===== config.mk =====
export PLATFORM = ihp-sg13g2
export DESIGN_NAME = nodf_module_status_tracker
export DESIGN_NICKNAME = d
export VERILOG_FILES = /design/src/rtl/nodf_mon_pkg.sv /design/src/rtl/nodf_sat_counter.sv /design/src/rtl/nodf_module_status_tracker.sv
export SDC_FILE = /design/constraint.sdc
export NUM_CORES = 1
export LEC_CHECK = 0
export ABC_AREA = 0
export BUFFER_PORTS_ARGS = -buffer_cell sg13g2_buf_1
export CAP_MARGIN = 20
export CORE_AREA = 20 20 319 248
export CTS_CLUSTER_SIZE = 8
export DETAILED_ROUTE_END_ITERATION = 6
export DIE_AREA = 0 0 339 268
export PLACE_DENSITY = 0.79
export REMOVE_ABC_BUFFERS = 1
export SLEW_MARGIN = 20
export SYNTH_ARGS = -nofsm -noshare
export SYNTH_HDL_FRONTEND = slang
export SYNTH_SLANG_ARGS = --single-unit

===== constraint.sdc =====
create_clock -name i_clock -period 1.8 [get_ports i_clock]
set_input_delay 0.09 -clock i_clock [delete_from_list [all_inputs] [get_ports i_clock]]
set_output_delay 0.09 -clock i_clock [all_outputs]
set_load 0.01 [all_outputs]

===== src/rtl/nodf_mon_pkg.sv =====
// Shared types and helpers for the non-dataflow HLS block status tracker.
// Holds the tracker state encoding, proto_err bit positions and a saturating increment.
// Used by nodf_sat_counter and nodf_module_status_tracker via import nodf_mon_pkg::*.
package nodf_mon_pkg;

  typedef enum logic [1:0] {
    ST_IDLE      = 2'b00,
    ST_BUSY      = 2'b01,
    ST_DONE_WAIT = 2'b10
  } state_e;

  // proto_err bit positions
  localparam int PE_CMPL_IDLE  = 0;  // completion with nothing outstanding
  localparam int PE_START_DROP = 1;  // ap_start withdrawn before acceptance
  localparam int PE_OUT_SAT    = 2;  // outstanding counter clamped at max

  // Increment v unless it already sits at the all-ones value of a w-bit field.
  // Callers zero-extend into 64 bits and truncate the result back to w bits.
  function automatic logic [63:0] sat_inc(input logic [63:0] v, input int w);
    logic [63:0] max_v;
    max_v = (w >= 64) ? {64{1'b1}} : ((64'd1 << w) - 64'd1);
    return (v >= max_v) ? v : v + 64'd1;
  endfunction

endpackage


===== src/rtl/nodf_sat_counter.sv =====
// Saturating up-counter with synchronous clear and hold; never wraps.
// Ports: i_clock, i_reset (sync, active-high), i_clr (sync clear), i_hold (freeze), i_inc, o_cnt.
// Latency: o_cnt reflects an increment one clock after i_inc is sampled.
module nodf_sat_counter
  import nodf_mon_pkg::*;
#(
  parameter int W = 32
) (
  input  logic         i_clock,
  input  logic         i_reset,
  input  logic         i_clr,
  input  logic         i_hold,
  input  logic         i_inc,
  output logic [W-1:0] o_cnt
);

  logic [W-1:0] r_cnt;

  always_ff @(posedge i_clock) begin
    if (i_reset || i_clr) begin
      r_cnt <= '0;
    end else if (!i_hold && i_inc) begin
      r_cnt <= W'(sat_inc(64'(r_cnt), W));
    end
  end

  assign o_cnt = r_cnt;

endmodule


===== src/rtl/nodf_module_status_tracker.sv =====
// Status tracker for one ap_ctrl_hs/chain HLS block: transaction, busy/stall counts,
// outstanding work and start-to-done latency; everything freezes once i_finish is seen.
// Ports: i_clock, i_reset (sync, active-high), i_ap_start/ready/done/continue, i_finish;
//        o_state, o_*_cnt, o_outstanding, o_last/min/max_lat, o_finished, o_proto_err.
// All outputs are registered (one cycle after the sampling edge).
// Macro NODF_PROTO_CHECK_EN builds sticky protocol checks; otherwise o_proto_err is 3'b000.
module nodf_module_status_tracker
  import nodf_mon_pkg::*;
#(
  parameter int CNT_W = 32,
  parameter int OUT_W = 8
) (
  input  logic             i_clock,
  input  logic             i_reset,
  input  logic             i_ap_start,
  input  logic             i_ap_ready,
  input  logic             i_ap_done,
  input  logic             i_ap_continue,
  input  logic             i_finish,
  output logic [1:0]       o_state,
  output logic [CNT_W-1:0] o_cyc_cnt,
  output logic [CNT_W-1:0] o_start_cnt,
  output logic [CNT_W-1:0] o_ready_cnt,
  output logic [CNT_W-1:0] o_done_cnt,
  output logic [CNT_W-1:0] o_busy_cnt,
  output logic [CNT_W-1:0] o_stall_cnt,
  output logic [OUT_W-1:0] o_outstanding,
  output logic [CNT_W-1:0] o_last_lat,
  output logic [CNT_W-1:0] o_min_lat,
  output logic [CNT_W-1:0] o_max_lat,
  output logic             o_finished,
  output logic [2:0]       o_proto_err
);

  state_e           r_state, w_state_n;
  logic [OUT_W-1:0] r_out, w_out_n;
  logic [CNT_W-1:0] r_timer, r_last, r_min, r_max, w_lat_now;
  logic             r_finished;
  logic             w_acc, w_cmpl, w_hold, w_out_zero, w_out_max;

  assign w_acc      = i_ap_start & i_ap_ready;
  assign w_cmpl     = i_ap_done & i_ap_continue;
  // The edge that samples i_finish is already a frozen edge.
  assign w_hold     = r_finished | i_finish;
  assign w_out_zero = (r_out == '0);
  assign w_out_max  = (r_out == {OUT_W{1'b1}});
  // Acceptance cycle counts as 0; with nothing outstanding the timer is meaningless.
  assign w_lat_now  = w_out_zero ? '0 : r_timer;

  // Next outstanding count, clamped to [0, max]; acc and cmpl together cancel.
  always_comb begin
    w_out_n = r_out;
    if (w_acc && !w_cmpl && !w_out_max) begin
      w_out_n = r_out + 1'b1;
    end else if (!w_acc && w_cmpl && !w_out_zero) begin
      w_out_n = r_out - 1'b1;
    end
  end

  always_comb begin
    w_state_n = ST_IDLE;
    if (i_ap_done && !i_ap_continue) begin
      w_state_n = ST_DONE_WAIT;
    end else if ((w_out_n != '0) || (i_ap_start && !w_acc)) begin
      w_state_n = ST_BUSY;
    end
  end

  always_ff @(posedge i_clock) begin
    if (i_reset) begin
      r_state    <= ST_IDLE;
      r_out      <= '0;
      r_timer    <= '0;
      r_last     <= '0;
      r_min      <= '1;
      r_max      <= '0;
      r_finished <= 1'b0;
    end else if (r_finished) begin
      // frozen until reset
    end else if (i_finish) begin
      r_finished <= 1'b1;
    end else begin
      r_state <= w_state_n;
      r_out   <= w_out_n;
      // Timer holds cycles elapsed since the arming acceptance; it is rearmed only
      // when the block was empty, so overlapping transactions share one time base.
      if (w_out_zero) begin
        r_timer <= w_acc ? CNT_W'(1) : '0;
      end else begin
        r_timer <= CNT_W'(sat_inc(64'(r_timer), CNT_W));
      end
      if (w_cmpl) begin
        r_last <= w_lat_now;
        if (w_lat_now < r_min) r_min <= w_lat_now;
        if (w_lat_now > r_max) r_max <= w_lat_now;
      end
    end
  end

  nodf_sat_counter #(.W(CNT_W)) u_cyc_cnt (
    .i_clock(i_clock), .i_reset(i_reset), .i_clr(1'b0), .i_hold(w_hold),
    .i_inc(1'b1), .o_cnt(o_cyc_cnt));
  nodf_sat_counter #(.W(CNT_W)) u_start_cnt (
    .i_clock(i_clock), .i_reset(i_reset), .i_clr(1'b0), .i_hold(w_hold),
    .i_inc(w_acc), .o_cnt(o_start_cnt));
  nodf_sat_counter #(.W(CNT_W)) u_ready_cnt (
    .i_clock(i_clock), .i_reset(i_reset), .i_clr(1'b0), .i_hold(w_hold),
    .i_inc(i_ap_ready), .o_cnt(o_ready_cnt));
  nodf_sat_counter #(.W(CNT_W)) u_done_cnt (
    .i_clock(i_clock), .i_reset(i_reset), .i_clr(1'b0), .i_hold(w_hold),
    .i_inc(w_cmpl), .o_cnt(o_done_cnt));
  nodf_sat_counter #(.W(CNT_W)) u_busy_cnt (
    .i_clock(i_clock), .i_reset(i_reset), .i_clr(1'b0), .i_hold(w_hold),
    .i_inc(r_state != ST_IDLE), .o_cnt(o_busy_cnt));
  nodf_sat_counter #(.W(CNT_W)) u_stall_cnt (
    .i_clock(i_clock), .i_reset(i_reset), .i_clr(1'b0), .i_hold(w_hold),
    .i_inc(i_ap_done & ~i_ap_continue), .o_cnt(o_stall_cnt));

`ifdef NODF_PROTO_CHECK_EN
  logic       r_pend;  // ap_start was high but not accepted last cycle
  logic [2:0] r_perr;

  always_ff @(posedge i_clock) begin
    if (i_reset) begin
      r_pend <= 1'b0;
      r_perr <= 3'b000;
    end else if (!w_hold) begin
      r_pend <= i_ap_start & ~w_acc;
      if (w_cmpl && w_out_zero && !w_acc)
        r_perr[PE_CMPL_IDLE] <= 1'b1;
      if (r_pend && !i_ap_start && (r_state == ST_BUSY) && w_out_zero)
        r_perr[PE_START_DROP] <= 1'b1;
      if (w_acc && !w_cmpl && w_out_max)
        r_perr[PE_OUT_SAT] <= 1'b1;
    end
  end

  assign o_proto_err = r_perr;
`else
  assign o_proto_err = 3'b000;
`endif

  assign o_state       = r_state;
  assign o_outstanding = r_out;
  assign o_last_lat    = r_last;
  assign o_min_lat     = r_min;
  assign o_max_lat     = r_max;
  assign o_finished    = r_finished;

endmodule


==> results by group, run 1 <==
Outcome
  – Status: complete, but fails checks
  – Failing checks: negative setup slack

Detailed routing
  – Via density: 5.80
  – DR iter-0 viols: 1,100
  – Post-route DRC: 0
  – Drt first pass iters: 4
  – Metal2 Wirelength: 42.0 mm
  – Drt total wl: 82.2 mm
  – Wire length on Metal3: 35.6 mm
  – Wirelength per Cell: 27.1 µm
  – Via count: 17,602
  – Antenna Violating Nets Remaining: 0
  – Routed wl Metal4: 4.20 mm

Floorplan
  – N_taps: 0
  – CORE AREA: 66,600 µm²
  – Top-level port count: 309
  – Row cnt: 59
  – Total die area: 90,900 µm²
  – Initial Utilization: 51.8%
  – Die Span X: 339 µm
  – Die Span Y: 268 µm

STA
  – Slew margin rel.: 83.6%
  – Final hold viol count: 0
  – Achievable Freq: 446 MHz
  – RSZ-0062 raised after global routing: true
  – Max-fanout violation count: 0
  – Final setup margin: -444 ps
  – Min cycle time layout: 2240 ps
  – Fin crit share: 125%
  – # setup viols final: 92
  – Slew @ Worst Pin: 411 ps
  – Final Skew: 10.6 ps
  – Slew Limit Fails: 0

Critical path
  – Critical-path cell list: or4_1 -> buf_8 -> o21ai_1 -> buf_2 -> xor2_1 -> buf_1 -> nand2_2 -> o21ai_1 -> buf_1 -> a221oi_1 -> a221oi_1 -> buf_4 -> buf_8 -> a21oi_1 -> o21ai_1
  – CP Launch Type: register
  – Kind of critical path: reg2reg
  – WP buf/inv: 6
  – Minimum setup slack among reg-to-reg paths: -440 ps
  – Maximum fanout along the worst path: 8
  – Critical path's slowest cell: or4_1
  – CP max stage delay: 290 ps
  – Most common cell on crit path: o21ai_1
  – CP Capture Type: register
  – WP data required: 1950 ps
  – WP data arrival: 2400 ps
  – Top delay family on crit path: buffers and inverters

Power
  – Comb power frac: 4.4%
  – Net Switching: 2860 µW
  – Static leakage: 1.71 µW
  – Power per standard cell area: 413 nW/µm²
  – Seq pwr share: 56.5%
  – Switching Fraction: 16.0%
  – Worst IR drop on VDD: 13.5 mV
  – Internal Power: 15,000 µW
  – Clock network fraction of design power: 39.2%

Global route
  – First-pass GRT wire length: 124 mm
  – Initial antenna violation count: 0
  – Grt total ovfl: 0
  – Vias in the first global route: 17,515
  – GRT Util Overall: 11.4%
  – Largest net degree at the start of global routing: 9

Final layout
  – Share of cells above drive strength 1: 7.38%
  – Fin util: 64.8%
  – Final nets: 3,037
  – Fin cells: 3,035
  – Area growth syn-to-layout: 25.2%
  – Ant diodes: 0

Synth
  – Top cells by area, synth: dfrbpq_1 47%, nor2_1 7.8%, xor2_1 4.4%
  – Synthesis-stage register bit count: 331
  – Top_reg_cell synth: dfrbpq_1
  – Yosys cell types: 39
  – Synth warn: 1
  – Synth Area per Inst: 15.6 µm²
  – Post-synth top area share: 47.0%
  – Synth area leader: dfrbpq_1
  – Post-Syn Area: 34,500 µm²
  – Register area share after synthesis: 47.0%
  – Post-Synthesis Cells: 2,212

Hold path
  – Hold WC Path Type: in2reg

Clock network
  – CTS tree: built
  – Clk Latency, worst-skew pair: 280 ps
  – CTS Buf Count: 51
  – Clock slew at reported path FFs: 30 ps
  – H-tree depth: 3
  – Clock Tree Root: buf_16
  – Clock sink count: 331
  – # hold bufs at CTS: 0
  – Longest Clk Path Bufs: 3

Place
  – IO buf count: 305
  – GPL Wtd Cong: 0.580
  – HPWL after DPL: 65.6 mm
  – Inst Count DP: 2,943

Job
  – Max Cap Viol: 0
synthesized netlist by cell type (all sizes together), types with 56 or more instances:
library cell,number
nor2,370
nand2,137
a21oi,144
xnor2,97
inv,83
o21ai,142
buf,256
nor3,56
xor2,104
nand3,92
nand4,66
dfrbpq,331
power by group through the flow:
stage	clock network, µW	registers, µW	logic [µW]
final	6990	10100	778
after global routing	7290	10100	848
after CTS	7040	10100	730
after detailed placement	0	10100	642
after global placement	0	10100	621
after floorplan	0	10100	266
what timing repair did:
| action | in CTS | in global routing |
|---|---|---|
| pin swaps | 63 | 36 |
| setup buffers | 27 | 16 |
| endpoints found under the setup margin | 100 | 154 |
| gates resized for setup | 85 | 46 |
tightest hold or removal path: cells and delay by family:
family,cells,cell delay [ps]
buf+inv,1,70
simple gates,1,40
compound gates,2,120
path summary, 6_finish.rpt:
| path | startpoint | endpoint | depth (start not counted) |
|---|---|---|---|
| worst max-delay path | o_outstanding[0] | o_min_lat[7] | 15 |
| worst min-delay path | i_ap_done | o_state[0] | 4 |
| worst min register to register | o_last_lat[8] | o_last_lat[8] | 2 |
| worst max register to register | o_outstanding[0] | o_min_lat[7] | 15 |
cell usage in the layout (no fill, tap or decap), types with 13 or more instances in the layout:
master,count
buf_1,586
nor2_1,362
tiehi,331
dfrbpq_1,330
o21ai_1,142
nand2_1,134
a21oi_1,124
xor2_1,104
xnor2_1,97
nand3_1,92
inv_1,83
nand4_1,66
buf_16,61
nor2b_1,52
and2_1,45
nor3_1,45
buf_2,44
buf_8,41
mux2_1,35
nand2b_1,34
a22oi_1,29
and3_1,23
a21oi_2,20
a221oi_1,19
or2_1,16
nor4_2,15
buf_4,15
nor4_1,14
and4_1,13
kinds of logic after synthesis:
logic type / share of synthesized area [%]
mux: 1.84
simple gates: 24.2
buf+inv: 8.88
compound gates: 9.53
xor+xnor: 8.46
flops: 47.0
other cells: 0.0421
layout make-up:
class                   count  area [µm²]
fillers                  3309       23400
flip-flops and latches    331       16200
multi-input cells        1540       15500
repair buffers            689        5970
clock buffers              58        2630
tie cells                 334        2420
inverters                  83         452
metrics by stage:
stage / total power (µW) / setup slack, ps / instance area [µm²] / setup TNS (ps) / hold slack [ps]
floorplan: 10400 / -2090 / 34300 / -175250 / 143
global placement: 10800 / -304 / 39400 / -19390 / 281
detailed placement: 10800 / -537 / 39400 / -33520 / 290
CTS: 17800 / -333 / 42800 / -19670 / 22.1
global route: 18200 / -569 / 43200 / -37030 / 37.9
finish: 17800 / -444 / 43200 / -25710 / 79.5
layer usage:
metal	GRT usage, %	part of all wire [%]
Metal2	28.0	51
Metal5	0.0707	0.51
Metal4	0.308	5.1
Metal3	18.3	43
flip-flops by register name (all words and copies together), names as in the netlist:
register	cells
o_last_lat	32
r_timer	32
u_stall_cnt.o_cnt	32
u_done_cnt.o_cnt	32
o_finished	1
o_outstanding	8
o_state	2
u_ready_cnt.o_cnt	32
u_start_cnt.o_cnt	32
o_min_lat	32
u_busy_cnt.o_cnt	32
u_cyc_cnt.o_cnt	32
o_max_lat	32
Note: power is estimated with default switching activity, not from simulation.
==> run 2, diff against run 1 <==
Settings changed: CORE_AREA 20 20 319 248 to 20 20 324 251, DIE_AREA 0 0 339 268 to 0 0 344 271, PLACE_DENSITY 0.79 to 0.8, SYNTH_HIERARCHICAL set to 1.
==> results by group, run 2 <==
Place
  – IO buf count: 305 (unchanged)
  – Place WS: -499 ps (+38.1 ps)
  – HPWL after DPL: 71.7 mm (+9.3%)
  – GPL Wtd Cong: 0.559 (-3.8%)
  – Placed cell area: 42,700 µm² (+8.3%)

Final layout
  – Ant diodes: 0 (unchanged)
  – Final nets: 3,398 (+12%)
  – FF+latch area: 16,200 µm² (about the same)
  – Fin util: 68.3% (+3.5 points)
  – Most frequent cells in the layout: 671 x buf_1, 333 x tiehi, 329 x dfrbpq_1
  – Share of cells above drive strength 1: 8.78% (+1.4 points)
  – Final Instance Area: 47,100 µm² (+9.0%)
  – Commonest non-fill, non-tap cell in the layout: buf_1
  – Footprint of the multi-input gates: 18,300 µm² (+18%)
  – Filler cells: 3,273 (-1.1%)
  – Area growth syn-to-layout: 29.6%

Power
  – Power per standard cell area: 375 nW/µm² (-9.3%)
  – Total power: 17,600 µW (-1.1%)
  – Worst IR drop on VDD: 12.3 mV (-8.4%)
  – Static leakage: 1.65 µW (-3.3%)

Global route
  – Initial antenna violation count: 0 (unchanged)
  – Largest net degree at the start of global routing: 9 (unchanged)
  – GRT Util Overall: 12.5% (+1.1 points)
  – Vias in the first global route: 20,320 (+16%)
  – Grt total ovfl: 0 (unchanged)
  – First-pass GRT wire length: 141 mm (+13%)

Detailed routing
  – Antenna Violating Nets Remaining: 0 (unchanged)
  – Via count: 21,008 (+19%)
  – Wire length on Metal3: 41.5 mm (+17%)
  – Routed wl Metal4: 5.65 mm (+35%)
  – Drt first pass iters: 5 (+1)
  – Top layer in use: Metal5
  – Wirelength per Cell: 27.4 µm (+1.3%)
  – Via density: 6.19 (+6.7%)
  – Post-route DRC: 0 (unchanged)
  – Metal2 Wirelength: 45.8 mm (+9.0%)
  – DR iter-0 viols: 1,542 (+40%)
  – Drt total wl: 93.1 mm (+13%)

STA
  – Fin crit share: 126% (+1.1 points)
  – Final setup margin: -463 ps (-19.5 ps)
  – # setup viols final: 96 (+4.3%)
  – Max-fanout violation count: 0 (unchanged)
  – Min cycle time layout: 2260 ps (+19.5 ps)
  – Post-route setup TNS: -33,390 ps (-7670 ps)
  – RSZ-0062 raised after global routing: true
  – Slew Limit Fails: 0 (unchanged)
  – Final hold viol count: 0 (unchanged)
  – Slew margin rel.: 85.5% (+1.9 points)
  – Achievable Freq: 442 MHz (-0.86%)
  – Final Skew: 7.69 ps (-2.96 ps)
  – Slew @ Worst Pin: 363 ps (-47.5 ps)

Synth
  – Register area share after synthesis: 44.7% (-2.4 points)
  – Yosys cell types: 38 (-2.6%)
  – Simple-gate portion of the synthesized area: 30.3% (+6.0 points)
  – Commonest cells post-synth: 331 x dfrbpq_1, 300 x nor2_1, 242 x a21oi_1
  – Synth warn: 9 (+8)
  – Top-count cell post-synth: dfrbpq_1
  – Synth Area per Inst: 15.1 µm² (-3.1%)
  – Top_reg_cell synth: dfrbpq_1
  – Top cells by area, synth: dfrbpq_1 45%, a21oi_1 6.0%, nor2_1 6.0%
  – Post-Syn Area: 36,300 µm² (+5.3%)
  – Synth area leader: dfrbpq_1
  – Compound-gate portion of the synthesized area: 14.0% (+4.4 points)
  – Main combinational cell family by area after synthesis: simple AND/OR/NAND/NOR gates
  – Multiplexer share of the synthesized area: 1.90% (+0.057 points)
  – Synthesis-stage register bit count: 331 (unchanged)
  – Post-Synthesis Cells: 2,405 (+8.7%)
  – Post-synth top area share: 44.7% (-2.4 points)
  – XOR/XNOR share of the synthesized area: 3.12% (-5.3 points)

Clock network
  – CTS tree: built
  – Clock sink count: 331 (unchanged)
  – H-tree depth: 3 (unchanged)
  – Clk Latency, worst-skew pair: 280 ps (about the same)
  – Longest Clk Path Bufs: 3 (unchanged)
  – CTS Buf Count: 51 (unchanged)
  – Clock slew at reported path FFs: 30 ps (about the same)
  – Clock Tree Root: buf_16

Critical path
  – Critical path's slowest cell: or4_1
  – Kind of critical path: reg2reg
  – Maximum fanout along the worst path: 8 (unchanged)
  – WP data arrival: 2420 ps (+20 ps)
  – Critical-path cell list: or4_1 -> nor2_2 -> buf_2 -> o21ai_1 -> a221oi_1 -> buf_2 -> and4_1 -> and3_2 -> a221oi_1 -> nor2_2 -> buf_8 -> buf_1 -> mux2_1
  – CP Launch Type: register
  – WP data required: 1960 ps (about the same)
  – RR Endpoint: o_max_lat[3]
  – CP max stage delay: 300 ps (about the same)
  – Minimum setup slack among reg-to-reg paths: -460 ps (-20 ps)
  – CP Capture Type: register
  – Worst Reg-to-Reg Cells: 13 (-2)
  – Reg2Reg Launch Point: o_outstanding[5]

Floorplan
  – Die Span X: 344 µm (+1.5%)
  – Total die area: 93,200 µm² (+2.6%)
  – N_taps: 0 (unchanged)
  – Initial Utilization: 52.7% (+0.91 points)
  – Top-level port count: 309 (unchanged)
  – Die Span Y: 271 µm (+1.1%)
  – Row cnt: 60 (+1.7%)
  – CORE AREA: 68,900 µm² (+3.5%)

Outcome
  – Failing checks: negative setup slack
  – Status: complete, but fails checks

Hold path
  – Hold WC Path Type: in2reg
  – WHS Endpoint: o_state[1]
  – Number of cells on the worst hold path: 5 (+1)
  – Hold Crit Start: i_ap_continue

Job
  – Max Cap Viol: 0 (unchanged)
[run 2: cell count changes after synthesis, moves of 20 or more]
cell	before	now
a21oi_1	142	242
xor2_1	104	17
o21ai_1	142	213
nor2_1	369	300
nor3_1	54	121
buf_1	194	131
and4_1	13	66
xnor2_1	97	61
or3_2	1	30
and3_1	24	48
or3_1	8	28
[run 2: area by class of cell]
| type | count | share of cell area (%) |
|---|---|---|
| clock buffer | 58 | 5.59 |
| inverter | 84 | 0.975 |
| multi-input combinational | 1794 | 38.8 |
| sequential | 331 | 34.5 |
| tie | 348 | 5.37 |
| timing repair buffer | 781 | 14.8 |
[run 2: cells by family after synthesis]
| group | count (synthesis) |
|---|---|
| AO/OA/AOI/OAI | 529 |
| XOR/XNOR | 78 |
| buffers and inverters | 272 |
| flip-flops | 331 |
| multiplexers | 38 |
| other | 8 |
| AND/OR/NAND/NOR | 1149 |
[run 2: what timing repair did]
action                                  CTS  global route
hold buffers                              0             0
setup buffers                            77            29
gates resized for setup                  97            64
endpoints found under the setup margin   95           137
pin swaps                                77            48
hold endpoints to repair                  0             0
cloned                                    0             0
[run 2: critical path, delay by kind of cell, from the launching register on]
kind	cells	cell delay, ps
muxes	1	160
and+or+nand+nor	5	910
AOI/OAI and AO/OA	3	400
buffers and inverters	4	470
DFF	1	190
[run 2: stage by stage]
stage / cells / hold WS, ps
final: 3396 / 211
after global routing: 3396 / 229
after global placement: 3259 / 291
after floorplan: 2557 / 143
after CTS: 3391 / 211
after detailed placement: 3259 / 295
[run 2: worst max-delay path by stage]
stage,start,endpoint,slack [ps],cells past startpoint
final,o_outstanding[5],o_max_lat[3],-460,13
after global routing,o_outstanding[7],o_min_lat[2],-500,15
after CTS,o_outstanding[6],o_max_lat[9],-320,14
after detailed placement,o_outstanding[7],o_min_lat[5],-500,14
after global placement,o_outstanding[7],o_min_lat[8],-350,14
after floorplan,o_outstanding[1],o_min_lat[0],-1790,9
[run 2: per-layer routing]
| metal | track usage [%] | up-vias |
|---|---|---|
| Metal5 | 0 | - |
| Metal4 | 0.534 | 26 |
| Metal2 | 30.2 | 9655 |
| Metal3 | 20.2 | 925 |
| Metal1 | - | 10402 |
[run 2: where the power goes]
group	total [µW]	internal [µW]	switching, µW
clock	7020	4680	2340
sequential	9960	9930	30.8
combinational	652	230	422
total	17600	14800	2790
==> run 3, diff against run 2 <==
Settings changed: CORE_AREA 20 20 324 251 to 20 20 243 334, DIE_AREA 0 0 344 271 to 0 0 263 354, GPL_ROUTABILITY_DRIVEN set to 0.
==> results by group, run 3 (synthesized netlist as in run 2, its figures left out) <==
Job
  – Max Cap Viol: 0 (unchanged)

Power
  – Clock network fraction of design power: 39.8% (about the same)
  – Worst IR drop on VDD: 9.26 mV (-25%)
  – Switching Fraction: 15.6% (-0.24 points)
  – Internal Power: 14,800 µW (-0.12%)
  – Power per standard cell area: 374 nW/µm² (-0.16%)
  – Net Switching: 2740 µW (-1.9%)
  – Seq pwr share: 56.7% (+0.2 points)
  – Comb power frac: 3.5% (-0.2 points)
  – Static leakage: 1.67 µW (+0.78%)

Clock network
  – H-tree depth: 3 (unchanged)
  – Longest Clk Path Bufs: 3 (unchanged)
  – CTS Buf Count: 51 (unchanged)
  – # hold bufs at CTS: 0 (unchanged)
  – Clock Tree Root: buf_16
  – Clock slew at reported path FFs: 30 ps (about the same)
  – CTS tree: built
  – Clk Latency, worst-skew pair: 280 ps (about the same)
  – Clock sink count: 331 (unchanged)

Critical path
  – Maximum fanout along the worst path: 8 (unchanged)
  – Minimum setup slack among reg-to-reg paths: -330 ps (+130 ps)
  – CP Capture Type: register
  – WP data required: 1950 ps (about the same)
  – WP data arrival: 2290 ps (-130 ps)
  – Reg2Reg Launch Point: o_outstanding[7]
  – CP Launch Type: register
  – Kind of critical path: reg2reg
  – RR Endpoint: o_max_lat[4]
  – Worst Reg-to-Reg Cells: 14 (+1)

STA
  – Min cycle time layout: 2130 ps (-131 ps)
  – RSZ-0062 raised after global routing: true
  – Final hold viol count: 0 (unchanged)
  – Fin crit share: 118% (-7.3 points)
  – Final setup margin: -333 ps (+131 ps)
  – # setup viols final: 95 (-1.0%)
  – Slew margin rel.: 82.9% (-2.6 points)
  – Slew Limit Fails: 0 (unchanged)
  – Max-fanout violation count: 0 (unchanged)
  – Final Skew: 8.61 ps (+0.918 ps)
  – Achievable Freq: 469 MHz (+6.1%)
  – Slew @ Worst Pin: 428 ps (+64.5 ps)

Global route
  – Largest net degree at the start of global routing: 9 (unchanged)
  – Vias in the first global route: 19,778 (-2.7%)
  – Initial antenna violation count: 0 (unchanged)
  – Grt total ovfl: 0 (unchanged)
  – GRT Util Overall: 12.3% (-0.17 points)
  – First-pass GRT wire length: 138 mm (-2.2%)

Floorplan
  – N_taps: 0 (unchanged)
  – Die Span X: 263 µm (-24%)
  – Row cnt: 82 (+37%)
  – CORE AREA: 69,000 µm² (+0.18%)
  – Total die area: 93,100 µm² (-0.13%)
  – Initial Utilization: 52.6% (-0.094 points)
  – Die Span Y: 354 µm (+31%)
  – Top-level port count: 309 (unchanged)

Final layout
  – Final nets: 3,388 (-0.29%)
  – Area growth syn-to-layout: 29.3%
  – Ant diodes: 0 (unchanged)
  – Fin util: 68.0% (-0.29 points)
  – Share of cells above drive strength 1: 9.21% (+0.44 points)
  – Most frequent cells in the layout: 661 x buf_1, 333 x tiehi, 328 x dfrbpq_1
  – Commonest non-fill, non-tap cell in the layout: buf_1

Place
  – HPWL after DPL: 70.5 mm (-1.6%)
  – Place WS: -425 ps (+74.7 ps)
  – IO buf count: 305 (unchanged)

Detailed routing
  – Antenna Violating Nets Remaining: 0 (unchanged)
  – Via count: 21,103 (+0.45%)
  – Metal2 Wirelength: 45.7 mm (-0.17%)
  – Drt first pass iters: 5 (unchanged)
  – Via density: 6.23 (+0.75%)
  – Drt total wl: 90.9 mm (-2.4%)
  – Wire length on Metal3: 38.0 mm (-8.5%)
  – Routed wl Metal4: 7.09 mm (+25%)
  – Post-route DRC: 0 (unchanged)
  – Wirelength per Cell: 26.8 µm (-2.1%)
  – DR iter-0 viols: 1,584 (+2.7%)

Hold path
  – WHS Endpoint: r_timer[10]
  – Hold Crit Start: i_reset
  – Hold WC Path Type: in2reg
  – Number of cells on the worst hold path: 2 (-3)

Outcome
  – Status: complete, but fails checks
  – Failing checks: negative setup slack
-- run 3: area by class of cell --
cell class / count / area (µm²)
fillers: 3260 / 22100
multi-input cells: 1794 / 18400
flip-flops and latches: 331 / 16200
repair buffers: 771 / 6730
clock buffers: 58 / 2630
tie cells: 348 / 2530
inverters: 84 / 457
-- run 3: stage by stage --
step	hold WS (ps)	instance area (µm²)	power (µW)	cells	setup TNS, ps
6_report	148	47000	17600	3386	-26300
2_1_floorplan	143	37100	10300	2557	-132260
3_3_place_gp	294	42900	10600	3271	-25710
4_1_cts	115	46400	17600	3369	-18360
3_5_place_dp	294	42900	10600	3271	-28950
5_1_grt	135	47000	18000	3386	-38890
-- run 3: worst max-delay path, stage by stage (launching register included) --
cell      delay, ps
dfrbpq_2        190
or4_1           230
buf_8           100
nor2_2          160
buf_8           140
buf_8            80
a22oi_1          70
a22oi_1         180
nand4_1         160
o21ai_1         150
a221oi_1         90
nor2_2           90
buf_8           120
buf_16           90
mux2_1          160
-- run 3: timing repair --
item | in CTS | in global routing
gates resized for setup | 86 | 64
setup buffers | 41 | 25
pin swaps | 71 | 58
setup endpoints to repair | 95 | 141
-- run 3: worst max path at each step --
stage / slack (ps) / end / startpoint
6_report: -330 / o_max_lat[4] / o_outstanding[7]
5_1_grt: -450 / o_max_lat[17] / o_outstanding[7]
4_1_cts: -270 / o_min_lat[26] / o_outstanding[6]
3_5_place_dp: -420 / o_max_lat[26] / o_outstanding[7]
3_3_place_gp: -380 / o_max_lat[16] / o_outstanding[7]
2_1_floorplan: -1790 / o_min_lat[0] / o_outstanding[1]
-- run 3: power by group through the flow --
stage          Combinational [µW]  Clock (µW)  Sequential [µW]
6_report                      619        6980             9960
5_1_grt                       683        7320             9960
4_1_cts                       576        7050             9960
3_5_place_dp                  532           0            10000
3_3_place_gp                  520           0            10000
2_1_floorplan                 245           0            10000
-- run 3: metal layers --
| layer | up-vias | track usage (%) | part of all wire [%] |
|---|---|---|---|
| Metal4 | 6 | 0.971 | 7.8 |
| Metal3 | 1135 | 17.9 | 42 |
| Metal5 | - | 0 | 0.077 |
| Metal2 | 9588 | 32.0 | 50 |
| Metal1 | 10374 | - | - |
